### src/rtl/mem_arb_pkg.sv
// mem_arb_pkg: shared FSM state encoding and default sizes for the DRAM round-robin arbiter
// Contents: state_t (IDLE, ISSUE, WAIT, DONE); N_PORTS_DEF, AW_DEF, DW_DEF defaults.
package mem_arb_pkg;
    typedef enum logic [1:0] {IDLE, ISSUE, WAIT, DONE} state_t;
    localparam int N_PORTS_DEF = 8;
    localparam int AW_DEF      = 8;
    localparam int DW_DEF      = 8;
endpackage

### src/rtl/rr_priority_picker.sv
// rr_priority_picker: combinational round-robin pick, first requester after ptr (mod N_PORTS)
// Ports: req  in  N_PORTS  request vector
//        ptr  in  PW       last granted port (lowest priority)
//        grant out PW      selected port index
//        valid out 1       any request present
module rr_priority_picker
    import mem_arb_pkg::*;
#(
    parameter int N_PORTS = N_PORTS_DEF,
    localparam int PW = $clog2(N_PORTS)
) (
    input  logic [N_PORTS-1:0] req,
    input  logic [PW-1:0]      ptr,
    output logic [PW-1:0]      grant,
    output logic               valid
);
    logic [N_PORTS-1:0] rot;
    int off;
    // rot[j] is port ptr+1+j, so bit 0 holds the highest-priority port
    always_comb begin
        for (int j = 0; j < N_PORTS; j++) rot[j] = req[PW'((int'(ptr) + 1 + j) % N_PORTS)];
        off = 0;
        for (int j = N_PORTS - 1; j >= 0; j--) if (rot[j]) off = j;
        valid = |rot;
        grant = PW'((int'(ptr) + 1 + off) % N_PORTS);
    end
endmodule

### src/rtl/dram_rr_arbiter.sv
// dram_rr_arbiter: round-robin arbiter between N_PORTS cores and a single-port data RAM
// Ports: clk, rst_n (async active-low)
//        rden/wren  in  N_PORTS     per-core level requests, held until acq
//        addr/din   in  packed      per-core address / write data
//        ram_q      in  DW          RAM registered read data
//        acq        out N_PORTS     one-cycle completion pulse
//        dq         out N_PORTS*DW  per-core registered read data
//        ram_addr/ram_din/ram_wren  registered RAM controls
//        busy       out 1           request pending or FSM active
module dram_rr_arbiter
    import mem_arb_pkg::*;
#(
    parameter int N_PORTS = N_PORTS_DEF,
    parameter int AW      = AW_DEF,
    parameter int DW      = DW_DEF,
    parameter int RAM_LAT = 1
) (
    input  logic                  clk,
    input  logic                  rst_n,
    input  logic [N_PORTS-1:0]    rden,
    input  logic [N_PORTS-1:0]    wren,
    input  logic [N_PORTS*AW-1:0] addr,
    input  logic [N_PORTS*DW-1:0] din,
    input  logic [DW-1:0]         ram_q,
    output logic [N_PORTS-1:0]    acq,
    output logic [N_PORTS*DW-1:0] dq,
    output logic [AW-1:0]         ram_addr,
    output logic [DW-1:0]         ram_din,
    output logic                  ram_wren,
    output logic                  busy
);
    localparam int PW = $clog2(N_PORTS);
    localparam int CW = (RAM_LAT > 1) ? $clog2(RAM_LAT) : 1;
    state_t state, state_nx;
    logic [N_PORTS-1:0] req;
    logic [PW-1:0] ptr, g, grant;
    logic [CW-1:0] cnt;
    logic valid, is_wr;
    assign req  = rden | wren;
    assign busy = (|req) | (state != IDLE);
    rr_priority_picker #(.N_PORTS(N_PORTS)) u_pick (
        .req  (req),
        .ptr  (ptr),
        .grant(grant),
        .valid(valid)
    );
    always_ff @(posedge clk or negedge rst_n)
        if (!rst_n) state <= IDLE;
        else state <= state_nx;
    always_comb begin
        state_nx = state;
        case (state)
            IDLE:    state_nx = valid ? ISSUE : IDLE;
            ISSUE:   state_nx = WAIT;
            WAIT:    state_nx = (cnt == '0) ? DONE : WAIT;
            default: state_nx = IDLE;
        endcase
    end
    // cnt counts down to zero over RAM_LAT WAIT cycles; ram_q is valid in the last one,
    // so acq and the dq capture are registered together on the WAIT->DONE edge
    always_ff @(posedge clk or negedge rst_n)
        if (!rst_n) begin
            acq      <= '0;
            dq       <= '0;
            ram_addr <= '0;
            ram_din  <= '0;
            ram_wren <= 1'b0;
            ptr      <= PW'(N_PORTS - 1);
            g        <= '0;
            is_wr    <= 1'b0;
            cnt      <= '0;
        end else begin
            acq <= '0;
            case (state)
                IDLE: begin
                    ram_wren <= valid & wren[grant];
                    if (valid) begin
                        g        <= grant;
                        ptr      <= grant;
                        is_wr    <= wren[grant];
                        ram_addr <= addr[int'(grant)*AW +: AW];
                        ram_din  <= din[int'(grant)*DW +: DW];
                    end
                end
                ISSUE: begin
                    ram_wren <= 1'b0;
                    cnt      <= CW'(RAM_LAT - 1);
                end
                WAIT:
                    if (cnt == '0) begin
                        acq[g] <= 1'b1;
                        if (!is_wr) dq[int'(g)*DW +: DW] <= ram_q;
                    end else cnt <= cnt - 1'b1;
                default: ;
            endcase
        end
endmodule

### config.mk
export PLATFORM = ihp-sg13g2
export DESIGN_NAME = dram_rr_arbiter
export DESIGN_NICKNAME = d
export VERILOG_FILES = /design/src/rtl/mem_arb_pkg.sv /design/src/rtl/rr_priority_picker.sv /design/src/rtl/dram_rr_arbiter.sv
export SDC_FILE = /design/constraint.sdc
export NUM_CORES = 1
export LEC_CHECK = 0
export BUFFER_PORTS_ARGS = -buffer_cell sg13g2_buf_1
export CAP_MARGIN = 10
export CORE_ASPECT_RATIO = 1.2
export CORE_MARGIN = 17
export CORE_UTILIZATION = 40
export DETAILED_ROUTE_END_ITERATION = 8
export GPL_TIMING_DRIVEN = 0
export PLACE_DENSITY = 0.76
export SETUP_SLACK_MARGIN = 0.3
export SLEW_MARGIN = 20
export SYNTH_ARGS = -nofsm -noshare
export SYNTH_HDL_FRONTEND = slang
export SYNTH_SLANG_ARGS = --single-unit
### constraint.sdc
create_clock -name clk -period 3.15 [get_ports clk]
set_input_delay 0.63 -clock clk [delete_from_list [all_inputs] [get_ports clk]]
set_output_delay 0.63 -clock clk [all_outputs]
set_load 0.1 [all_outputs]
# After elaboration in Yosys (flattened, before gate mapping)
# Cells that the tools add are included.
# op_classes
addsub,11
n_mul,0
div_mod_pow,0
magnitude_cmp,11
eq_ne,2
n_shift,4
muxes,45
n_bitwise,5
reduce_logical,9
# ops
operator,n
$shiftx 64x7->8,2
$bwmux 64,1
$shift 8x33->64 const A,1
$shiftx 8x33->64,1
$lt 3x5->1 const B,8
$neg 6->33,1
$bmux 1 s3,9
$mux 3,8
$mux 1,21
$mux 8,2
$reduce_or 8->1,2
$add 3x3->3 const B,4
$lt 3x4->1 const B,2
$or 8x8->8,1
$add 3x1->3 const B,2
$add 3x2->3 const B,2
$pmux 2 s3,1
$reduce_bool 2->1,3
$pmux 1 s2,2
$add 3x3->3,1
$demux 1 s3,1
$ge 3x1->1 const B,1
$reduce_and 3->1,1
$eq 2x1->1 const B,1
other kinds (8),9
# totals
ff_bits,99
latchBits,0
ramBits,0
rom_bits,0
out_inout_bits,90
n_memories,0

# Longest topological paths before layout
# Gate-level depths: netlist of run 1.
# logic_depth
ltp_word,18
mapped_depth,16
mapped_depth_nobuf,11

# Modules after synthesis
# Synthesis of run 1 repeated with hierarchy kept, for this count alone.
# unflattened
hier_cells,444
area_unflattened_um2,10505.3
# by_module_without_submodules
mod,instances,cells_per_inst,area_per_inst_um2,seq_area_each_um2
dram_rr_arbiter,1,357,9251.6,4800.9
rr_priority_picker,1,87,1253.7,0.0

# Worst setup path before layout of run 1
# Ideal clock, no wire load.
# synth_timing
kind,input -> output
start,in wren[1]
end,out busy
arrival_ps,1810
required_time_ps,2520
setup_slack_ps,710
stages,7
path_buffers,0
path_cell_list,nor2_1 -> mux4_1 -> mux2_1 -> nor2b_1 -> nand2_1 -> nor2_1 -> nand2_1
# synth_between
elab_chain_cells,3
# synth_rtl
item,line,rtl
"start, declared",dram_rr_arbiter.sv:21,"input logic [N_PORTS-1:0] wren,"
$or 8x8->8,dram_rr_arbiter.sv:39,assign req = rden | wren;
$reduce_or 8->1,dram_rr_arbiter.sv:40,assign busy = (|req) | (state != IDLE);
$or 1x1->1,dram_rr_arbiter.sv:40,
"end, declared",dram_rr_arbiter.sv:30,output logic busy
# Every way passes these cells.

# Worst setup path in the final report of run 1
# layout_timing
start,reg ptr[0]
end,reg ram_din[1]
# layout_between
elab_chain_cells,15
elab_cells_between_ends,44
cone_classes,add/sub: 9; shift: 1; mux: 32; reduce/logical: 2
# layout_rtl
item,line,rtl
"start, declared",dram_rr_arbiter.sv:36,"logic [PW-1:0] ptr, g, grant;"
"start signal, assigned",dram_rr_arbiter.sv:68,ptr <= PW'(N_PORTS - 1);
"start signal, assigned",dram_rr_arbiter.sv:79,ptr <= grant;
$add 3x1->3 *,"rr_priority_picker.sv:21, rr_priority_picker.sv:25",
$add 3x1->3,rr_priority_picker.sv:21,for (int j = 0; j < N_PORTS; j++) rot[j] = req[PW'((int'(ptr) + 1 + j) % N_PORTS)];
$bmux 1 s3,rr_priority_picker.sv:21,
$mux 1 (implied by the code) (2 in a row),rr_priority_picker.sv:21,
$mux 3 (8 in a row),rr_priority_picker.sv:23,for (int j = N_PORTS - 1; j >= 0; j--) if (rot[j]) off = j;
$add 3x3->3,rr_priority_picker.sv:25,grant = PW'((int'(ptr) + 1 + off) % N_PORTS);
$shiftx 64x7->8,dram_rr_arbiter.sv:82,ram_din <= din[int'(grant)*DW +: DW];
"end signal, assigned",dram_rr_arbiter.sv:82,
"end, declared",dram_rr_arbiter.sv:28,"output logic [DW-1:0] ram_din,"
# Every way passes the cells marked *; elsewhere a longest branch is shown, timed or not. The select of a mux whose other input is x is not followed.
# A chain may end at the register's enable or synchronous reset.

==> impl_metrics.env, run 1 <==
export IMPL_status="finished with violations"
export IMPL_violations="max-fanout violations"
export IMPL_cts_sinks=98
export IMPL_worstPathArrival_ns=2.87
export IMPL_core_mm2=0.02355
export IMPL_synth_compound_area_frac=0.03948
export IMPL_yosysTopAreaCell="dfrbpq_1"
export IMPL_grt_pass1_wl_um=36910
export IMPL_r2r_start="ptr[0]"
export IMPL_syn_area_mm2=0.009682
export IMPL_netlist_top_cells_count="dfrbpq_1 (98), mux2_1 (69), mux4_1 (44), nand2_1 (44), buf_1 (24)"
export IMPL_synth_area_top_cells="dfrbpq_1 (50%), mux4_1 (17%), mux2_1 (13%)"
export IMPL_synth_nets=562
export IMPL_grt_pass1_vias=4848
export IMPL_dieWidth_um=176.0
export IMPL_insertion_delay_ns=0.29
export IMPL_n_fill_cell=1245
export IMPL_period_needed_ns=2.691
export IMPL_critPathKind="register to register"
export IMPL_rsz0062_at_grt="no"
export IMPL_worst_hold_startpoint="ram_addr[2]"
export IMPL_grt_total_usage=0.09177
export IMPL_cp_num_buf_inv=8
export IMPL_start_kind="register"
export IMPL_dp_slack_ns=-0.4823
export IMPL_ant_nets=0
export IMPL_worst_slack_ns=0.4586
export IMPL_place_hpwl_um=20910
export IMPL_post_route_period_util=0.8544
export IMPL_yosysSeqAreaShare=0.4959
export IMPL_cts_buffers=17
export IMPL_path_cells="buf_16 > buf_8 > buf_2 > nor3_1 > a21oi_1 > mux4_1 > a221oi_1 > or4_1 > buf_8 > nand2_2 > a22oi_1 > xnor2_1 > buf_8 > buf_8 > buf_16 > buf_4 > mux4_1 > a22oi_1 > nand2_2"
export IMPL_grt_overflow_total=0
export IMPL_place_area_mm2=0.01163
export IMPL_powerDensity_mw_per_mm2=736.2
export IMPL_cap_violations=0
export IMPL_holdBufCountCts=0
export IMPL_ys_ff_latch=98
export IMPL_firstDrtPassIters=4
export IMPL_drv_fanout=1
export IMPL_design_area_mm2=0.01253
export IMPL_slew_headroom=0.8211
export IMPL_synthCells=408
export IMPL_p_leak_nw=782.2
export IMPL_wl_per_cell_um=34.68
export IMPL_fin_nets=853
export IMPL_portBuffers=235
export IMPL_end_kind="register"
export IMPL_synth_warnings=1
export IMPL_gp_congestion=0.6687
export IMPL_via_per_inst=6.159
export IMPL_yosys_area_share_simple=0.08846
export IMPL_crit_start="ptr[0]"
export IMPL_critical_path_top_delay_family="buffers and inverters"
export IMPL_die_h_um=204.4
export IMPL_path_clk_slew_ns=0.03
export IMPL_boundaryPins=244
export IMPL_synth_distinct_cells=27
export IMPL_drive_above_1_share=0.06470
export IMPL_slowest_stage="mux4_1"
export IMPL_worst_path_stages=19
export IMPL_synth_ff_type="dfrbpq_1"
export IMPL_die_area_mm2=0.03598
export IMPL_grt_max_degree=17
export IMPL_antenna_diode_count=0
export IMPL_yosysTopAreaCellShare=0.4959
export IMPL_required_ns=3.32
export IMPL_area_delta_synth_final_pct=29.42
export IMPL_path_common_cell="buf_8"
export IMPL_initial_core_util=0.4111
export IMPL_ir_drop_v=0.008695
export IMPL_grt_antenna_before_repair=0
export IMPL_crit_fanout=8
export IMPL_drtIter0Drc=257
export IMPL_slowest_delay_ns=0.25
export IMPL_synthMuxAreaShare=0.3025
export IMPL_cts_max_level=4
export IMPL_cts_tree="done"
export IMPL_max_freq_ghz=0.3715
export IMPL_setup_viol=0
export IMPL_final_hold_violation_count=0
export IMPL_synth_xor_area_frac=0.01649
export IMPL_yosysMostFrequentCell="dfrbpq_1"
export IMPL_worst_pin_slew_ns=0.4486
export IMPL_timing_rr_end="ram_din[1]"
export IMPL_ctsLongestPathBuffers=2
export IMPL_wl_um=24650
export IMPL_r2r_cells=19
export IMPL_fp_row_count=44
export IMPL_avgSynthCellArea_um2=23.73
export IMPL_synth_comb_area_leader="multiplexers"
export IMPL_cp_endpoint="ram_din[1]"
export IMPL_rrSetupSlack_ns=0.46
export IMPL_drv_slew=0
export IMPL_cts_root_buf="buf_8"
export IMPL_vias=4379
export IMPL_min_path_type="register to register"
export IMPL_taps=0
export IMPL_fin_worst_skew_ns=0.004718
export IMPL_drc=0
==> final cells by class <==
type / count / area [um2] / share of cell area
buffer: 38 / 518.9 / 0.04141
sequential: 98 / 4801 / 0.3831
timing repair buffer: 272 / 2019 / 0.1612
multi-input combinational: 266 / 4331 / 0.3456
inverter: 6 / 34.47 / 0.002751
clock buffer: 17 / 749.3 / 0.05980
clock inverter: 14 / 76.20 / 0.006082
==> metal layers <==
layer,vias up,wire length (um),global-route usage
Metal3,114,11600,0.1502
Metal2,2054,12090,0.2200
Metal5,-,0,0
Metal4,0,963,0.004604
Metal1,2211,-,-
==> how the worst min path moves through the flow <==
stage,endpoint,slack (ns),depth (start not counted)
6_report,ram_addr[2],0.28,2
5_1_grt,ram_addr[7],0.30,2
4_1_cts,ram_addr[5],0.29,2
3_5_place_dp,ram_din[6],0.28,2
3_3_place_gp,ram_addr[6],0.27,2
2_1_floorplan,state[1],0.27,1
==> report_power, final <==
group	internal, mW	switching (mW)
sequential	2.41	0.176
clock	0.773	0.377
combinational	2.50	2.99
==> flip-flops by register name (all words and copies together), names as in the netlist <==
name      count
ptr           3
ram_wren      1
ram_din       8
acq           8
g             3
state         2
is_wr         1
dq           64
ram_addr      8
==> layout by cell type (no fill, tap or decap) <==
master,n
a22oi_1,18
buf_8,7
nand2_1,44
nor2_1,18
a221oi_1,2
a21oi_1,11
o21ai_1,5
a21o_1,1
buf_16,20
xor2_1,4
inv_2,1
nand3_1,2
dfrbpq_1,98
and2_1,11
and3_1,1
nor2b_1,5
xnor2_1,7
buf_1,288
mux4_1,44
nor2_2,3
inv_1,19
nand2_2,3
nand2b_1,5
buf_4,3
nor3_1,12
buf_2,9
mux2_1,69
or4_1,1
==> logic make-up after synthesis <==
group	Yosys count
muxes	113
and+or+nand+nor	105
DFF	98
buffers and inverters	44
AOI/OAI and AO/OA	37
xor gates and xnor gates	11
==> through the flow <==
| step | util | setup TNS (ns) | std cells | power, mW | hold WS, ns |
|---|---|---|---|---|---|
| finish | 0.5320 | 0 | 711 | 9.225 | 0.2848 |
| global route | 0.5320 | 0 | 711 | 9.573 | 0.3034 |
| CTS | 0.5309 | 0 | 711 | 9.230 | 0.2877 |
| detailed placement | 0.4937 | -7.596 | 676 | 8.045 | 0.2823 |
| global placement | 0.4835 | 0 | 643 | 7.816 | 0.2720 |
| floorplan | - | 0 | 408 | 7.122 | 0.2690 |
==> worst min-delay path: cells and delay by family (launching register included) <==
kind             cells  cell delay [ns]
flip-flops           1             0.18
AND/OR/NAND/NOR      2             0.07
==> what timing repair did <==
item | in CTS | in global routing
setup buffers | 4 | 0
pin swaps | 2 | 2
gates resized for setup | 7 | 5
endpoints found under the hold margin | 0 | 0
cloned | 0 | 0
setup endpoints to repair | 21 | 16
(Power assumes the default switching activity.)
==> inputs of run 2 (changes only) <==
Clock period 3.15 ns to 2.8 ns, I/O delays scaled along.
==> impl_metrics.env, run 2 (same netlist as run 1, synthesis figures left out) <==
export IMPL_drv_slew=0
export IMPL_grt_total_usage=0.09204
export IMPL_largest_register="dq"
export IMPL_die_h_um=204.4
export IMPL_wl_per_cell_um=35.02
export IMPL_dp_slack_ns=-0.7623
export IMPL_grt_max_degree=17
export IMPL_wl_metal2_um=12350
export IMPL_required_ns=2.97
export IMPL_fin_worst_skew_ns=0.005051
export IMPL_cts_tree="done"
export IMPL_firstDrtPassIters=4
export IMPL_cts_sinks=98
export IMPL_n_fill_cell=1220
export IMPL_grt_pass1_vias=4859
export IMPL_portBuffers=235
export IMPL_grt_overflow_total=0
export IMPL_wl_metal3_um=11740
export IMPL_area_delta_synth_final_pct=32.27
export IMPL_worst_slack_ns=0.3925
export IMPL_core_mm2=0.02355
export IMPL_largest_register_ffs=64
export IMPL_critPathKind="register to register"
export IMPL_post_route_period_util=0.8598
export IMPL_postLayoutCoreUtil=0.5438
export IMPL_worstPathArrival_ns=2.58
export IMPL_ir_drop_v=0.009274
export IMPL_vias=4464
export IMPL_worst_pin_slew_ns=0.4475
export IMPL_holdBufCountCts=0
export IMPL_boundaryPins=244
export IMPL_crit_fanout=8
export IMPL_rsz0062_at_grt="no"
export IMPL_drc=0
export IMPL_period_needed_ns=2.408
export IMPL_violations="max-fanout violations"
export IMPL_initial_core_util=0.4111
export IMPL_fp_row_count=44
export IMPL_final_hold_violation_count=0
export IMPL_drtIter0Drc=253
export IMPL_ant_nets=0
export IMPL_die_area_mm2=0.03598
export IMPL_status="finished with violations"
export IMPL_end_kind="register"
export IMPL_antenna_diode_count=0
export IMPL_cts_root_buf="buf_8"
export IMPL_slew_headroom=0.8215
export IMPL_fin_nets=858
export IMPL_path_clk_slew_ns=0.03
export IMPL_taps=0
export IMPL_start_kind="register"
export IMPL_ctsLongestPathBuffers=2
export IMPL_powerDensity_mw_per_mm2=841.2
export IMPL_grt_antenna_before_repair=0
export IMPL_metal4_length_um=985
export IMPL_layout_common_cells="buf_1 (284), dfrbpq_1 (97), mux2_1 (69), mux4_1 (44), nand2_1 (44)"
export IMPL_wl_um=25080
export IMPL_dieWidth_um=176.0
export IMPL_gp_congestion=0.6687
export IMPL_design_area_mm2=0.01281
export IMPL_via_per_inst=6.235
export IMPL_cts_buffers=17
export IMPL_drive_above_1_share=0.09358
export IMPL_max_freq_ghz=0.4154
export IMPL_place_hpwl_um=20910
export IMPL_cap_violations=0
export IMPL_setup_viol=0
export IMPL_drv_fanout=1
export IMPL_layout_commonest_cell="buf_1"
export IMPL_min_path_type="register to register"
export IMPL_p_leak_nw=773.7
export IMPL_insertion_delay_ns=0.29
export IMPL_place_area_mm2=0.01163
export IMPL_cts_max_level=4
export IMPL_grt_pass1_wl_um=37070
run 2: changes by cell type in the layout (fill, tap and decap cells not counted), moves of 4 or more:
cell | before | now
a21oi_1 | 11 | 7
nor2_2 | 3 | 9
nor2_1 | 18 | 12
buf_2 | 9 | 14
buf_16 | 20 | 25
buf_1 | 288 | 284
a21oi_2 | 0 | 4
run 2: metal layers:
metal / track usage / part of all wire
Metal2: 0.2230 / 0.49
Metal3: 0.1502 / 0.47
Metal4: 0.002862 / 0.039
Metal5: 0 / 0
run 2: worst paths after layout:
check,start,end,slack [ns],cells after the start
setup / recovery,ptr[0],ram_addr[6],0.39,19
hold / removal,ram_addr[1],ram_addr[1],0.28,2
setup reg to reg,ptr[0],ram_addr[6],0.39,19
hold reg to reg,ram_addr[1],ram_addr[1],0.28,2
max in group asynchronous,rst_n,dq[54],1.45,5
min in group asynchronous,rst_n,ram_addr[3],0.65,2
run 2: cell type report:
cell class,count,area (um2),share of cell area
clock inverter,14,76.20,0.005951
inverter,6,36.29,0.002834
multi-input combinational,266,4375,0.3416
timing repair buffer,277,2246,0.1754
clock buffer,17,749.3,0.05852
buffer,38,520.7,0.04066
sequential,98,4803,0.3750
run 2: power by group:
| part | switching (mW) | internal, mW | total [mW] |
|---|---|---|---|
| sequential | 0.198 | 2.71 | 2.91 |
| clock | 0.424 | 0.869 | 1.29 |
| combinational | 3.46 | 3.11 | 6.57 |
| total | 4.08 | 6.69 | 10.8 |
run 2: repair_timing:
action | 4_1_cts | 5_1_grt
hold endpoints to repair | 0 | 0
setup buffers | 6 | 3
pin swaps | 4 | 13
endpoints found under the setup margin | 24 | 20
resized for setup | 20 | 24
run 2: critical path, cell delays in order, from the launching register on:
cell,delay [ns]
dfrbpq_2,0.19
buf_16,0.08
buf_8,0.08
buf_16,0.08
xnor2_1,0.11
buf_2,0.13
mux4_1,0.25
and2_1,0.09
or4_1,0.20
buf_8,0.09
nand2_2,0.05
a22oi_1,0.08
xnor2_1,0.12
buf_8,0.11
buf_16,0.08
buf_8,0.08
buf_1,0.09
mux4_1,0.23
a22oi_1,0.08
nand2_1,0.07
run 2: stage by stage:
step / setup TNS [ns] / total power [mW] / std cells / hold WS, ns
2_1_floorplan: 0 / 8.012 / 408 / 0.2690
3_3_place_gp: -18.08 / 8.793 / 643 / 0.2720
3_5_place_dp: -13.21 / 9.051 / 676 / 0.2823
4_1_cts: 0 / 10.52 / 713 / 0.2877
5_1_grt: 0 / 11.16 / 716 / 0.3034
6_report: 0 / 10.77 / 716 / 0.2822
==> inputs of run 3 (changes only) <==
Settings changed: CORE_MARGIN 17 to default, PLACE_DENSITY 0.76 to default, PLACE_DENSITY_LB_ADDON from default to 0.1.
==> impl_metrics.env, run 3 (same netlist as run 1, synthesis figures left out) <==
export IMPL_worst_hold_startpoint="ram_addr[1]"
export IMPL_ir_drop_v=0.009384
export IMPL_regArea_mm2=0.004803
export IMPL_holdBufCountCts=0
export IMPL_grt_antenna_before_repair=0
export IMPL_die_h_um=205.4
export IMPL_cts_max_level=4
export IMPL_largest_register="dq"
export IMPL_firstDrtPassIters=4
export IMPL_layout_common_cells="buf_1 (284), dfrbpq_1 (97), mux2_1 (69), mux4_1 (44), nand2_1 (44)"
export IMPL_violations="max-fanout violations"
export IMPL_fp_row_count=44
export IMPL_r2r_cells=18
export IMPL_wl_um=24380
export IMPL_grt_pass1_vias=4786
export IMPL_antenna_diode_count=0
export IMPL_start_kind="primary input"
export IMPL_multi_input_area_mm2=0.004394
export IMPL_drc=0
export IMPL_portBuffers=235
export IMPL_cap_violations=0
export IMPL_ant_nets=0
export IMPL_place_area_mm2=0.01162
export IMPL_dieWidth_um=177.0
export IMPL_rsz0062_at_grt="yes"
export IMPL_cts_tree="done"
export IMPL_die_area_mm2=0.03636
export IMPL_insertion_delay_ns=0.29
export IMPL_status="finished with violations"
export IMPL_drv_slew=0
export IMPL_grt_overflow_total=0
export IMPL_area_delta_synth_final_pct=31.71
export IMPL_timing_rr_end="ram_addr[3]"
export IMPL_post_route_period_util=0.8635
export IMPL_ctsLongestPathBuffers=2
export IMPL_n_fill_cell=1263
export IMPL_critPathKind="primary input to register"
export IMPL_min_path_type="register to register"
export IMPL_grt_total_usage=0.08842
export IMPL_drv_fanout=1
export IMPL_setup_viol=0
export IMPL_design_area_mm2=0.01275
export IMPL_fin_worst_skew_ns=0.004620
export IMPL_final_hold_violation_count=0
export IMPL_drive_above_1_share=0.09777
export IMPL_rrSetupSlack_ns=0.40
export IMPL_via_per_inst=5.979
export IMPL_slew_headroom=0.8202
export IMPL_cts_sinks=98
export IMPL_worst_pin_slew_ns=0.4509
export IMPL_gp_congestion=0.6546
export IMPL_vias=4281
export IMPL_fin_nets=858
export IMPL_dp_cells=675
export IMPL_grt_pass1_wl_um=35450
export IMPL_grt_max_degree=17
export IMPL_cts_buffers=17
export IMPL_initial_core_util=0.4111
export IMPL_period_needed_ns=2.418
export IMPL_worst_slack_ns=0.3823
export IMPL_max_freq_ghz=0.4136
export IMPL_path_clk_slew_ns=0.03
export IMPL_crit_fanout=8
export IMPL_drtIter0Drc=175
export IMPL_r2r_start="ptr[0]"
export IMPL_boundaryPins=244
export IMPL_worstPathArrival_ns=2.59
export IMPL_holdPathEnd="ram_addr[1]"
export IMPL_holdPathStages=2
export IMPL_layout_commonest_cell="buf_1"
export IMPL_cts_root_buf="buf_8"
export IMPL_p_leak_nw=767.6
export IMPL_dp_slack_ns=-0.7547
export IMPL_taps=0
export IMPL_place_hpwl_um=20270
export IMPL_wl_per_cell_um=34.05
export IMPL_largest_register_ffs=64
export IMPL_required_ns=2.97
export IMPL_powerDensity_mw_per_mm2=830.0
export IMPL_fin_cells=716
export IMPL_core_mm2=0.02355
export IMPL_end_kind="register"
run 3: cell count changes in the layout (fill, tap and decap cells not counted):
cell     change
nor3_2       +3
buf_16       -3
a21oi_2      -1
nor3_1       -3
a21oi_1      +1
buf_4        +1
nor2_2       +1
nor2_1       -1
buf_8        +2
run 3: through the flow:
stage                     TNS, ns  total power, mW  utilization  hold WS, ns
after floorplan                 0            8.012            -       0.2690
after global placement     -26.49            8.831       0.4835       0.2690
after detailed placement   -11.80            9.056       0.4934       0.2756
after CTS                       0            10.48       0.5325       0.2849
after global routing            0            10.97       0.5414       0.2949
final                           0            10.58       0.5414       0.2825
run 3: worst max path at each step:
stage,from,endpoint,depth (start not counted)
2_1_floorplan,wren[1],ram_din[1],14
3_3_place_gp,rst_n,ram_addr[0],1
3_5_place_dp,wren[5],ram_addr[3],17
4_1_cts,wren[5],ram_din[2],17
5_1_grt,ptr[0],ram_addr[3],16
6_report,wren[1],ram_addr[3],18
run 3: layout make-up:
cell class,count,area share
sequential,98,0.3766
multi-input combinational,266,0.3446
timing repair buffer,277,0.1703
clock buffer,17,0.05876
buffer,38,0.04084
clock inverter,14,0.005976
inverter,6,0.002846
run 3: what timing repair did:
item                       in CTS  in global routing
setup endpoints to repair      23                 20
gates resized for setup        18                 28
pin swaps                       2                 12
setup buffers                   2                  8
run 3: worst max-delay path: stages:
cell and delay (ns):
buf_1 0.10, nor2_2 0.14, mux4_1 0.24, buf_1 0.09
nand2_1 0.05, a221oi_1 0.10, or4_1 0.13, buf_8 0.08
nand2_2 0.07, a22oi_1 0.11, xnor2_1 0.14, buf_8 0.11
buf_16 0.08, buf_16 0.07, buf_8 0.10, mux4_1 0.23
a22oi_1 0.11, nand2_1 0.07
run 3: report_power, final:
group	internal, mW	switching (mW)	total, mW
Clock	0.869	0.423	1.29
Combinational	2.99	3.41	6.40
Sequential	2.71	0.183	2.89
run 3: routing by layer:
layer,global-route usage,vias up,routed length (um)
Metal1,-,2221,-
Metal2,0.2097,2016,12450
Metal3,0.1493,44,11710
Metal4,0.0002465,0,225
Metal5,0,-,0
